$ cat config.mk
export PLATFORM = ihp-sg13g2
export DESIGN_NAME = wb_register_file
export DESIGN_NICKNAME = d
export VERILOG_FILES = /design/src/rtl/wb_pkg.sv /design/src/rtl/gpr_bypass_mux.sv /design/src/rtl/wb_register_file.sv
export SDC_FILE = /design/constraint.sdc
export NUM_CORES = 1
export LEC_CHECK = 0
export ABC_AREA = 0
export BUFFER_PORTS_ARGS = -buffer_cell sg13g2_buf_2
export CAP_MARGIN = 20
export CORE_UTILIZATION = 61
export CTS_BUF_LIST = sg13g2_buf_2 sg13g2_buf_4 sg13g2_buf_8
export DETAILED_ROUTE_END_ITERATION = 10
export GPL_TIMING_DRIVEN = 0
export MAX_ROUTING_LAYER = Metal4
export PLACE_DENSITY = 0.87
export SLEW_MARGIN = 20
export SYNTH_ARGS = -nofsm -noshare
export SYNTH_HDL_FRONTEND = slang
export SYNTH_SLANG_ARGS = --single-unit
$ cat constraint.sdc
create_clock -name clk -period 1.05 [get_ports clk]
set_input_delay 0.0525 -clock clk [delete_from_list [all_inputs] [get_ports clk]]
set_output_delay 0.0525 -clock clk [all_outputs]
set_load 0.005 [all_outputs]
$ cat src/rtl/wb_pkg.sv
// Shared write-back definitions.
// Holds the write-back control-vector bit positions (the MEM/WB pipeline
// register uses the same indices), the architectural register geometry, the
// default stack-pointer reset value, and the write-port request struct.
package wb_pkg;

  // Write-back control vector bit positions
  localparam int WB_REG_WRITE  = 0;
  localparam int WB_SWAP_WRITE = 1;
  localparam int WB_SP_WRITE   = 2;
  localparam int WB_MEM_TO_REG = 3;  // already folded into wb_result upstream
  localparam int WB_VALID      = 4;
  localparam int WB_CTRL_W     = 5;

  // Architectural state geometry
  localparam int GPR_COUNT = 8;
  localparam int GPR_W     = 16;
  localparam int GPR_AW    = $clog2(GPR_COUNT);
  localparam int SP_W      = 32;

  localparam logic [SP_W-1:0] SP_RESET_DEF = 32'h000F_FFFF;

  // Number of decode-side GPR read ports
  localparam int NUM_RD_PORTS = 2;

  // One GPR write request as seen by the array and the bypass muxes
  typedef struct packed {
    logic              en;
    logic [GPR_AW-1:0] addr;
    logic [GPR_W-1:0]  data;
  } gpr_wr_t;

endpackage

$ cat src/rtl/gpr_bypass_mux.sv
// Per-read-port write-first bypass select.
// Returns primary write data on an address hit, else secondary write data on
// a hit, else the committed array value. While reset is asserted the port
// returns zero, so no in-flight write data leaks to decode.
// Ports:
//   rd_en    - 1 when out of reset; gates the whole port
//   rd_addr  - read address
//   wr1/wr2  - primary / secondary write requests (wr1 has priority)
//   arr_data - committed GPR value at rd_addr
//   rd_data  - bypassed read data
module gpr_bypass_mux
  import wb_pkg::*;
(
  input  logic              rd_en,
  input  logic [GPR_AW-1:0] rd_addr,
  input  gpr_wr_t           wr1,
  input  gpr_wr_t           wr2,
  input  logic [GPR_W-1:0]  arr_data,
  output logic [GPR_W-1:0]  rd_data
);

  logic hit1, hit2;

  assign hit1 = wr1.en && (wr1.addr == rd_addr);
  assign hit2 = wr2.en && (wr2.addr == rd_addr);

  always_comb begin
    rd_data = '0;
    if (rd_en) begin
      if (hit1)      rd_data = wr1.data;
      else if (hit2) rd_data = wr2.data;
      else           rd_data = arr_data;
    end
  end

endmodule

$ cat src/rtl/wb_register_file.sv
// Write-back register file: commits MEM/WB results into eight 16-bit GPRs
// and the 32-bit stack pointer, and serves decode through two combinational
// GPR read ports plus an SP port, all with same-cycle write bypass.
// Ports:
//   clk, reset        - clock; asynchronous active-low reset
//   wb_ctrl           - write-back control vector (see wb_pkg bit indices)
//   wb_result, wb_dst - primary write data / destination
//   wb_data2, wb_dst2 - secondary (SWAP) write data / destination
//   wb_sp             - new stack-pointer value
//   rd_addr_a/b       - decode read addresses
//   rd_data_a/b       - bypassed read data
//   sp_out            - bypassed stack pointer
module wb_register_file
  import wb_pkg::*;
#(
  parameter int              NUMBER_CONTROL_SIGNALS = WB_CTRL_W,
  parameter logic [SP_W-1:0] SP_RESET               = SP_RESET_DEF
) (
  input  logic                              clk,
  input  logic                              reset,
  input  logic [NUMBER_CONTROL_SIGNALS-1:0] wb_ctrl,
  input  logic [GPR_W-1:0]                  wb_result,
  input  logic [GPR_AW-1:0]                 wb_dst,
  input  logic [GPR_W-1:0]                  wb_data2,
  input  logic [GPR_AW-1:0]                 wb_dst2,
  input  logic [SP_W-1:0]                   wb_sp,
  input  logic [GPR_AW-1:0]                 rd_addr_a,
  input  logic [GPR_AW-1:0]                 rd_addr_b,
  output logic [GPR_W-1:0]                  rd_data_a,
  output logic [GPR_W-1:0]                  rd_data_b,
  output logic [SP_W-1:0]                   sp_out
);

  logic [GPR_COUNT-1:0][GPR_W-1:0] gpr_q;
  logic [SP_W-1:0]                 sp_q;

  gpr_wr_t wr1, wr2;
  logic    sp_wr;

  // Every control bit feeds the enables except MEM_TO_REG and any extra
  // upper bits; fold the whole vector into a sink to keep lint quiet.
  logic ctrl_unused;
  assign ctrl_unused = ^wb_ctrl;

  assign wr1.en   = wb_ctrl[WB_VALID] & wb_ctrl[WB_REG_WRITE];
  assign wr1.addr = wb_dst;
  assign wr1.data = wb_result;
  assign wr2.en   = wb_ctrl[WB_VALID] & wb_ctrl[WB_SWAP_WRITE];
  assign wr2.addr = wb_dst2;
  assign wr2.data = wb_data2;
  assign sp_wr    = wb_ctrl[WB_VALID] & wb_ctrl[WB_SP_WRITE];

  // GPR array. The primary write is applied last so it wins a same-address
  // collision with the secondary port.
  always_ff @(posedge clk or negedge reset) begin
    if (!reset) begin
      gpr_q <= '0;
    end else begin
      if (wr2.en) gpr_q[wr2.addr] <= wr2.data;
      if (wr1.en) gpr_q[wr1.addr] <= wr1.data;
    end
  end

  always_ff @(posedge clk or negedge reset) begin
    if (!reset)     sp_q <= SP_RESET;
    else if (sp_wr) sp_q <= wb_sp;
  end

  // Read ports
  logic [NUM_RD_PORTS-1:0][GPR_AW-1:0] rd_addr;
  logic [NUM_RD_PORTS-1:0][GPR_W-1:0]  rd_data;

  assign rd_addr = {rd_addr_b, rd_addr_a};

  for (genvar p = 0; p < NUM_RD_PORTS; p++) begin : g_rd
    gpr_bypass_mux u_mux (
      .rd_en    (reset),
      .rd_addr  (rd_addr[p]),
      .wr1      (wr1),
      .wr2      (wr2),
      .arr_data (gpr_q[rd_addr[p]]),
      .rd_data  (rd_data[p])
    );
  end

  assign rd_data_a = rd_data[0];
  assign rd_data_b = rd_data[1];

  // sp_q already sits at SP_RESET during reset; only the bypass needs gating.
  assign sp_out = (reset && sp_wr) ? wb_sp : sp_q;

endmodule

-- Word-level counts from Yosys, hierarchy flattened
Cells that the tools add are included.
Widths: inputs -> output; s select.
- muxes and demuxes: 19
- magnitude comparators: 6
- equal/unequal tests: 4
- reductions and logical operators: 7
- bitwise logic cells: 3
- operators with widths (kind ; count):
    $bwmux 128 ; 2
    $mux 128 ; 2
    $mux 16 ; 10
    $bmux 16 s3 ; 2
    $demux 16 s3 ; 2
    $mux 32 ; 1
    $lt 3x4->1 const B ; 4
    $eq 3x3->1 ; 4
    $logic_and 1x1->1 ; 7
    $ge 3x1->1 const B ; 2
    $and 1x1->1 ; 3
- word-level logic and storage cells: 48
- input bits: 83
- register bits: 160

-- Longest topological paths before layout
Gate-level depths: netlist of the first run.
- word-level depth: 8
- mapped depth: 7

-- Modules after synthesis
From an unflattened synthesis of the first run, not the netlist that was laid out.
- cell total of the unflattened synthesis: 1039
- area, all modules: 19088.1 µm²
- by module, submodules not included (module ; times used ; area an instance (µm²) ; seq. area each (µm²) ; cells each):
    wb_register_file ; 1 ; 17122.5 ; 7838.2 ; 865
    gpr_bypass_mux ; 2 ; 982.8 ; 0.0 ; 87

-- Worst setup path after synthesis of the first run
Ideal clock, no wire load.
- path kind: in2reg
- start point: input wb_dst2[0]
- end point: register gpr_q[101] in the netlist's numbering
- path buffers: 2
- setup slack: 0.155 ns
- arrival: 0.772 ns
- data required time: 0.928 ns
- cell stages on the path: 6
- path through: nand3b_1 nor2_1 buf_8 buf_16 mux2_1 mux2_1
- cells in the longest elaborated chain, start to end: 8
- elaborated cells on any way between the ends: 9
- ends and longest elaborated chain (item ; RTL line ; RTL):
    start, declared ; wb_register_file.sv:25 ; input logic [GPR_AW-1:0] wb_dst2,
    $lt 3x4->1 (implied by the code) / $ge 3x1->1 (equally long branches) ; wb_register_file.sv:59 ; if (wr2.en) gpr_q[wr2.addr] <= wr2.data;
    $logic_and 1x1->1 (implied by the code) ; wb_register_file.sv:59 ;
    $mux 16 (implied by the code) ; wb_register_file.sv:59 ;
    $demux 16 s3 * ; wb_register_file.sv:59 ;
    $bwmux 128 * ; wb_register_file.sv:59 ;
    $mux 128 * ; wb_register_file.sv:59 ;
    $bwmux 128 ; wb_register_file.sv:60 ; if (wr1.en) gpr_q[wr1.addr] <= wr1.data;
    $mux 128 * ; wb_register_file.sv:60 ;
    end signal, assigned by index ; wb_register_file.sv:59 ;
    end signal, assigned by index ; wb_register_file.sv:60 ;
    end, declared ; wb_register_file.sv:34 ; logic [GPR_COUNT-1:0][GPR_W-1:0] gpr_q;
Every way passes the cells marked *; elsewhere a longest branch is shown, timed or not.
A chain may end at the register's enable or synchronous reset.

-- Final worst setup path of the first run
- start point: register gpr_q[118] in the netlist's numbering
- end point: output rd_data_a[6]
- cells in the longest elaborated chain, start to end: 5
- ends and longest elaborated chain (item ; RTL line ; RTL):
    $bmux 16 s3 ; wb_register_file.sv:81 ; .arr_data (gpr_q[rd_addr[p]]),
    $mux 16 (implied by the code) ; wb_register_file.sv:81 ;
    $mux 16 ; gpr_bypass_mux.sv:31 ; else if (hit2) rd_data = wr2.data;
    $mux 16 ; gpr_bypass_mux.sv:30 ; if (hit1) rd_data = wr1.data;
    $mux 16 ; gpr_bypass_mux.sv:29 ; if (rd_en) begin
    end, declared ; wb_register_file.sv:29 ; output logic [GPR_W-1:0] rd_data_a,
Every way passes these cells. The select of a mux whose other input is x is not followed.

==> impl_results.md, run 1 <==
- FF-to-FF End: gpr_q[119]
- Gp weighted congestion: 0.789
- Slowest CP cell: dfrbpq_2
- Max Cap Violations: 0
- Startpoint class of the critical path: flip-flop
- Simple-gate share of the synthesized area: 0.146
- Setup TNS: -4.32 ns
- Worst slew pin tran: 0.303 ns
- Die ar.: 47600 sq um
- Worst Hold Path Cells: 2
- Tmin final: 1.24 ns
- Hold Path Sink: gpr_q[64]
- Drt initial violations: 1350
- Final Skew: 0 ns
- Pleak: 750 nW
- Ports: 147
- RSZ-0062 raised after global routing: yes
- Vias/cell: 7.80
- CP top delay family: simple AND/OR/NAND/NOR gates
- CP max FO: 3
- Failing checks: fanout limit, setup timing
- Clock root buffer: buf_8
- Clock transition at path regs: 0.03 ns
- Critical path type: flip-flop to primary output
- Worst hold path type: primary input to flip-flop
- Critical path, cell by cell: mux4_1 -> nand2b_2 -> nand4_1 -> a21oi_2 -> buf_2
- Port-buffer cells: 106
- Mux cell area share after synthesis: 0.308
- # clock sinks: 160
- Status: finished with violations
- FF-to-FF Start: gpr_q[119]
- Antenna Cells: 0
- Worst Setup End Kind: primary output
- Max-slew violations: 0
- CTS tree: built
- Sequential cell area fraction in the yosys report: 0.383
- Final setup margin: -0.186 ns
- Wire length per cell: 44.7 microns
- First-pass GRT wire length: 90400 microns
- Cell Rows: 48
- Fin Hold WS: 0.0235 ns
- Fill cells: 1143
- VDD IR max: 11.1 mV
- Final net count: 1548
- Share of cells above drive strength 1: 0.296
- Antenna Nets Post-Route: 0
- Power density cells: 828 nW/um^2
- Compound-Gate Fraction of Synth Area: 0.0603
- Xor/xnor share of the synthesized area: 0.00851
- Via count: 11400
- Most frequent cells in the layout: mux2_1, buf_2, buf_1, buf_8, dfrbpq_1
- TritonRoute pass-1 iters: 5
- Netlist cell types: 26
- Initial core utilization: 0.617
- Synth top area cells: dfrbpq_1, mux2_1, mux4_1
- Mean Syn Cell Area: 18.7 sq um
- Largest net degree at the start of global routing: 17
- Die X: 218 microns
- Final worst-path cycle share: 1.18
- Leading cell type in the layout, fill and taps excluded: mux2_1
- HPWL Detailed: 43200 microns
- CP Buf/Inv Count: 1
- Worst Min Path Start: wb_result[0]
- Crit path largest cell delay: 0.20 ns
- Vias in the first global route: 10800
- Syn Std Cell Area: 20500 sq um
- GR Overflow Total: 0
- Critical path required time: 1.00 ns
- Max-fanout violation count: 1
- Total track usage: 0.238
- Crit path launch: gpr_q[118]
- WL final: 65300 microns
- R2r setup slk: 0.32 ns
- Initial antenna violation count: 0
- CTS H-tree lvls: 5
- Critical path arrival: 1.18 ns
- Synthesis Warnings: 1
- Die H: 218 microns
- Clock latency at the later pin of the worst-skew pair: 0.31 ns
- Cells after synthesis: 1093
- Clock Tree Buf Depth: 3
- Fmax: 0.809 GHz
- Final core occ: 0.774
- DRC: 0
- Syn nets: 1176
- Synth top area share: 0.383
- Number of hold violations in the final report: 0
- Main combinational cell family by area after synthesis: multiplexers
- Core Area: 33200 sq um
- Relative slew slack: 0.879
- Cell accounting for the most synthesized area: dfrbpq_1
- Finish-stage setup viols: 40
- Tot Pwr: 21.3 mW
- Worst r2r path cells: 4
- #FFs+latches synth: 160
- Inserted Clock Buffers: 49
- Tapcell Cnt: 0
- Post-synthesis to final-layout area growth: 25.5%
[sequential cells by signal, summed over array words and instances, names as in the netlist]
name	flops
gpr_q	128
sp_q	32
[kinds of logic after synthesis]
logic type	Yosys count
AOI/OAI and AO/OA	136
xor gates and xnor gates	12
buffers and inverters	133
DFF	160
muxes	312
and+or+nand+nor	340
[area by class of cell]
type | count | area (sq um) | share of cell area
multi-input combinational | 800 | 10900 | 0.426
buffer | 132 | 2070 | 0.0805
timing repair buffer | 322 | 3560 | 0.139
clock buffer | 49 | 1160 | 0.0450
sequential | 160 | 7950 | 0.310
[synth_stat cells (all sizes together)]
library cell  instances
xnor2                12
nand3b                1
mux2                280
a21oi                84
dfrbpq              160
nor2                 35
nand3                66
or3                   1
nand4                36
and4                  4
nor2b                 3
nand2b              101
and2                  2
mux4                 32
buf                 133
nand2                88
o21ai                52
nor3                  3
[metal layers]
layer	global-route usage	vias up	routed length, microns
Metal2	0.422	5394	28600
Metal1	-	4781	-
Metal3	0.254	1232	27100
Metal4	0.0325	0	9640
Metal5	-	-	0
[what timing repair did]
item / 4_1_cts / 5_1_grt
hold endpoints to repair: 48 / 2
pin swaps: 52 / 36
hold buffers: 45 / 1
setup buffers: 38 / 9
gates resized for setup: 200 / 57
endpoints found under the setup margin: 128 / 86
[stage by stage]
stage	cells	area, sq um	setup slack (ns)
after floorplan	1093	20500	0.155
after global placement	1199	21400	-1.82
after detailed placement	1322	22300	-0.871
after CTS	1452	25200	-0.177
after global routing	1463	25700	-0.258
final	1463	25700	-0.186
[report_power, final]
group	switching [mW]	internal, mW
registers	0.820	10.2
logic	2.03	2.76
clock network	2.05	3.42
total	4.90	16.4
[worst max-delay path by stage]
stage                     to  slack [ns]  cells after the start
6_report        rd_data_a[6]       -0.19                      5
5_1_grt        rd_data_a[10]       -0.26                      5
2_1_floorplan     gpr_q[101]        0.16                      6
4_1_cts        rd_data_a[10]       -0.18                      5
3_3_place_gp      sp_out[10]       -1.82                      7
3_5_place_dp   rd_data_b[10]       -0.87                     11
Power figures use the tool's default switching activity.
==> run 2: changes to the inputs <==
==> constraint.sdc (replaced) <==
create_clock -name clk -period 1.05 [get_ports clk]
set_input_delay 0.21 -clock clk [delete_from_list [all_inputs] [get_ports clk]]
set_output_delay 0.21 -clock clk [all_outputs]
set_load 0.005 [all_outputs]
==> run 2 against run 1 <==
Net effect:
- the flow finishes with violations (DRC, fanout limit, setup timing)
- combinational power rose by 15%
- total power rose by 5.2%
- register-to-register slack got worse by 0.02 ns
- worst hold slack improved by 0.028 ns
- die area did not move
- sequential power barely moved
- clock skew did not move
- routed wire length rose by 28%
- critical path depth rose by 3
- utilization rose by 6.4 points
- cell count rose by 1.7%
- critical path type is now primary input to primary output
- largest power group unchanged
- highest routed layer unchanged
==> impl_results.md, run 2 (synthesis results as in run 1) <==
- Clock Tree Buf Depth: 3
- Pleak: 712 nW
- Gp weighted congestion: 0.803
- Share of cells above drive strength 1: 0.349
- Post-synthesis to final-layout area growth: 35.9%
- Pre-CTS setup slack: -1.15 ns
- WL Metal2: 31400 microns
- Clock latency at the later pin of the worst-skew pair: 0.32 ns
- Most frequent cells in the layout: mux2_1, buf_1, buf_2, buf_8, dfrbpq_1
- Final worst-path cycle share: 1.59
- CP max FO: 7
- Leading cell type in the layout, fill and taps excluded: mux2_1
- Worst Hold Path Cells: 2
- Critical path, cell by cell: buf_8 -> xnor2_1 -> and4_1 -> buf_8 -> buf_4 -> a21oi_1 -> a21oi_1 -> buf_2
- Die X: 218 microns
- Placed cell count: 1320
- CTS tree: built
- Final setup margin: -0.625 ns
- Worst r2r path cells: 3
- Antenna Nets Post-Route: 0
- DRC: 1
- Critical path required time: 0.84 ns
- Die ar.: 47600 sq um
- Vias/cell: 8.88
- Largest net degree at the start of global routing: 17
- Total track usage: 0.264
- Initial antenna violation count: 0
- Setup TNS: -26.25 ns
- CTS Hold Bufs: 0
- Startpoint class of the critical path: primary input
- Largest reg by FF count: gpr_q
- Slowest CP cell: and4_1
- WL final: 83600 microns
- Final Skew: 0 ns
- Tmin final: 1.67 ns
- Port-buffer cells: 106
- Critical path arrival: 1.46 ns
- Worst Setup End Kind: primary output
- Inserted Clock Buffers: 49
- RSZ-0062 raised after global routing: yes
- Worst hold path type: primary input to flip-flop
- Metal4 routed WL: 17700 microns
- Worst slew pin tran: 0.342 ns
- Failing checks: DRC, fanout limit, setup timing
- # clock sinks: 160
- Tapcell Cnt: 0
- Relative slew slack: 0.863
- Fill cells: 840
- GR Overflow Total: 0
- Fmax: 0.597 GHz
- Max-fanout violation count: 1
- Number of hold violations in the final report: 0
- Crit path largest cell delay: 0.27 ns
- Max-slew violations: 0
- Drt initial violations: 2343
- Final net count: 1573
- Core Area: 33200 sq um
- Via count: 13200
- Clock root buffer: buf_8
- Vias in the first global route: 11400
- TritonRoute pass-1 iters: 11
- Antenna Cells: 0
- Number of flip-flops in the largest register: 128
- CTS H-tree lvls: 5
- Ports: 147
- Metal3 wire len: 34500 microns
- VDD IR max: 18.8 mV
- Initial core utilization: 0.617
- Cell Rows: 48
- Largest regs: gpr_q x128, sp_q x32
- Status: finished with violations
- HPWL Detailed: 43900 microns
- Clock transition at path regs: 0.03 ns
- Wire length per cell: 56.2 microns
- Final Non-Filler Cells: 1488
- Max Cap Violations: 0
- Finish-stage setup viols: 149
- Power density cells: 805 nW/um^2
- First-pass GRT wire length: 99300 microns
- Die H: 218 microns
- Critical path type: primary input to primary output
-- run 2: worst paths after layout --
| kind | start | endpoint | slack, ns |
|---|---|---|---|
| max reg2reg | gpr_q[55] | gpr_q[55] | 0.30 |
| min | wb_sp[2] | sp_q[2] | 0.05 |
| max | rd_addr_a[0] | rd_data_a[13] | -0.62 |
| min reg2reg | sp_q[9] | sp_q[9] | 0.30 |
| max in group asynchronous | reset | gpr_q[120] | -0.01 |
| min in group asynchronous | reset | gpr_q[44] | 0.43 |
-- run 2: routing by layer --
layer	global-route usage	share of wire	up-vias
Metal5	-	0	-
Metal4	0.0555	0.21	0
Metal3	0.279	0.41	2101
Metal2	0.451	0.38	6277
Metal1	-	-	4836
-- run 2: final cells by class --
class | count | area, sq um | area share
timing repair buffer | 348 | 4730 | 0.170
multi-input combinational | 800 | 11200 | 0.402
sequential | 160 | 7950 | 0.286
clock buffer | 49 | 1160 | 0.0416
buffer | 131 | 2790 | 0.100
-- run 2: critical path: cells and delay by family --
kind / cells / cell delay, ns
buf+inv: 4 / 0.42
simple gates: 1 / 0.27
xor+xnor: 1 / 0.18
compound gates: 2 / 0.38
-- run 2: per-stage QoR --
stage           util  hold slack (ns)  power, mW  cell area, sq um
3_5_place_dp   0.676            0.280       14.8             22400
3_3_place_gp   0.649            0.276       14.5             21500
6_report       0.838           0.0512       22.4             27800
4_1_cts        0.801           0.0349       20.8             26600
5_1_grt        0.838           0.0275       22.6             27800
2_1_floorplan      -            0.263       13.4             20600
-- run 2: what timing repair did --
action | 4_1_cts | 5_1_grt
endpoints found under the setup margin | 152 | 155
setup buffers | 61 | 60
gates resized for setup | 368 | 111
pin swaps | 68 | 46
-- run 2: where the power goes --
group	switching, mW	internal (mW)
sequential	1.03	10.2
clock	2.24	3.42
combinational	2.55	2.94
total	5.83	16.5
==> run 3: changes to the inputs <==
Settings changed: ABC_AREA 0 to 1, CAP_MARGIN 20 to 10.
==> run 3 against run 2 <==
Net effect:
- the run still ends with DRC, fanout limit, setup timing unresolved
- utilization rose by 1.2 points
- critical endpoint is now rd_data_b[1]
- register-to-register slack better by 0.14 ns
- flip-flop and latch count stayed put
==> impl_results.md, run 3 <==
- Cell Rows: 49
- Clock transition at path regs: 0.03 ns
- Fmax: 0.565 GHz
- Clock latency at the later pin of the worst-skew pair: 0.33 ns
- Syn Std Cell Area: 21300 sq um
- Mean Syn Cell Area: 12.1 sq um
- Synthesis Warnings: 1
- Failing checks: DRC, fanout limit, setup timing
- Final setup margin: -0.719 ns
- Die ar.: 49300 sq um
- Die H: 222 microns
- Final worst-path cycle share: 1.69
- Inserted Clock Buffers: 49
- Initial core utilization: 0.617
- Tot Pwr: 21.5 mW
- Metal3 wire len: 38800 microns
- CTS H-tree lvls: 5
- Total track usage: 0.310
- Antenna Cells: 0
- CTS Hold Bufs: 0
- Largest regs: gpr_q x128, sp_q x32
- WL Metal2: 35400 microns
- Worst hold path type: primary input to flip-flop
- WL final: 99100 microns
- RSZ-0062 raised after global routing: yes
- Wire length per cell: 45.8 microns
- Vias in the first global route: 14800
- Worst Setup End Kind: primary output
- Core Area: 34600 sq um
- Placed cell count: 2017
- Largest reg by FF count: gpr_q
- Main combinational cell family by area after synthesis: simple AND/OR/NAND/NOR gates
- Cell accounting for the most synthesized area: dfrbpq_1
- Design area: 29400 sq um
- Power density cells: 731 nW/um^2
- Max Cap Violations: 0
- Most frequent cells in the layout: nand2_1, nand3_1, buf_2, buf_1
- Startpoint class of the critical path: primary input
- Netlist cell types: 24
- Synth top area share: 0.367
- Most used flip-flop cell after synthesis: dfrbpq_1
- Port-buffer cells: 103
- Critical path required time: 0.84 ns
- Initial antenna violation count: 0
- VDD IR max: 10.9 mV
- Final net count: 2249
- Drt initial violations: 4112
- Share of cells above drive strength 1: 0.290
- #FFs+latches synth: 160
- DRC: 1139
- Worst slew pin tran: 0.385 ns
- Vias/cell: 8.28
- Antenna Nets Post-Route: 0
- Die X: 222 microns
- Status: finished with violations
- Max-slew violations: 0
- CTS tree: built
- Ports: 147
- Metal4 routed WL: 24800 microns
- Compound-Gate Fraction of Synth Area: 0.121
- Final Skew: 0 ns
- Largest net degree at the start of global routing: 17
- Relative slew slack: 0.847
- Mux cell area share after synthesis: 0
- GR Overflow Total: 0
- Critical path, cell by cell: buf_8 -> buf_8 -> xnor2_1 -> buf_2 -> nand2_2 -> buf_1 -> nor3_1 -> nor2_1 -> a21oi_2 -> buf_2
- Post-place instance area: 23500 sq um
- Max-fanout violation count: 1
- Clock Tree Buf Depth: 3
- Simple-gate share of the synthesized area: 0.369
- Final Non-Filler Cells: 2164
- CP max FO: 8
- Clock root buffer: buf_8
- Tapcell Cnt: 0
- Gp weighted congestion: 0.699
- Via count: 17900
- Critical path arrival: 1.56 ns
- Post-synth top cells: nand2_1, nand3_1, inv_1
- Xor/xnor share of the synthesized area: 0.00748
- Post-synthesis to final-layout area growth: 37.7%
- HPWL Detailed: 55600 microns
- Final core occ: 0.850
- Slowest CP cell: nor3_1
- Crit path largest cell delay: 0.34 ns
- Number of hold violations in the final report: 0
- Syn nets: 1844
- Number of flip-flops in the largest register: 128
- # clock sinks: 160
- Cells after synthesis: 1761
- First-pass GRT wire length: 121000 microns
- Critical path type: primary input to primary output
- Sequential cell area fraction in the yosys report: 0.367
- Tmin final: 1.77 ns
- Finish-stage setup viols: 129
- TritonRoute pass-1 iters: 11
- Leading cell type in the layout, fill and taps excluded: nand2_1
- Pleak: 689 nW
- Count leader, synth: nand2_1
- Synth top area cells: dfrbpq_1, nand2_1, nand3_1
run 3: cell count changes in the layout (fill, tap and decap cells not counted), moves of 68 or more:
cell      delta
nand2_2     +72
nand2_1    +289
nor3_1      +68
mux2_1     -280
nand3_1    +242
o21ai_1     +97
nand2b_1    -87
inv_1      +134
run 3: path summary, 6_finish.rpt:
path                                    from      endpoint  slack, ns  depth (start not counted)
worst min-delay path               wb_sp[11]      sp_q[11]       0.06                          2
max in group asynchronous              reset      sp_q[28]       0.08                          6
worst max register to register    gpr_q[104]    gpr_q[104]       0.44                          2
min in group asynchronous              reset     gpr_q[79]       0.25                          3
worst max-delay path            rd_addr_b[1]  rd_data_b[1]      -0.72                         10
worst min register to register       sp_q[3]       sp_q[3]       0.30                          2
run 3: timing repair:
| item | in CTS | in global routing |
|---|---|---|
| pin swaps | 70 | 87 |
| gates resized for setup | 395 | 230 |
| setup endpoints to repair | 189 | 196 |
| hold endpoints to repair | 0 | 0 |
| setup buffers | 46 | 66 |
run 3: area by class of cell:
class                      count  area (sq um)
sequential                   160          7860
timing repair buffer         360          5130
inverter                     172          1090
buffer                       163          2860
clock buffer                  49          1160
fill                        1001          5200
multi-input combinational   1260         11300
run 3: worst max-delay path: cells and delay by family:
| family | cells | cell delay (ns) |
|---|---|---|
| AO/OA/AOI/OAI | 1 | 0.11 |
| buffers and inverters | 5 | 0.55 |
| AND/OR/NAND/NOR | 3 | 0.54 |
| XOR/XNOR | 1 | 0.13 |
run 3: cell families after synthesis:
logic type	Yosys count
simple gates	965
buf+inv	341
compound gates	284
flops	160
xor+xnor	11
run 3: per-stage QoR:
step / hold WS, ns / setup WS (ns) / TNS, ns
floorplan: 0.269 / -0.00838 / -0.0838
global placement: 0.280 / -2.07 / -357.31
detailed placement: 0.287 / -1.22 / -130.56
CTS: 0.0411 / -0.368 / -18.42
global route: 0.0331 / -0.705 / -27.15
finish: 0.0576 / -0.719 / -25.96
run 3: metal layers:
| layer | vias up | GRT usage | share of wire |
|---|---|---|---|
| Metal4 | 0 | 0.0886 | 0.25 |
| Metal2 | 7996 | 0.513 | 0.36 |
| Metal5 | - | - | 0 |
| Metal3 | 3284 | 0.326 | 0.39 |
| Metal1 | 6640 | - | - |
run 3: where the power goes:
part           total [mW]  internal [mW]  switching [mW]
Sequential           10.5           9.94           0.531
Combinational        5.49           1.97            3.52
Clock                5.53           3.42            2.11
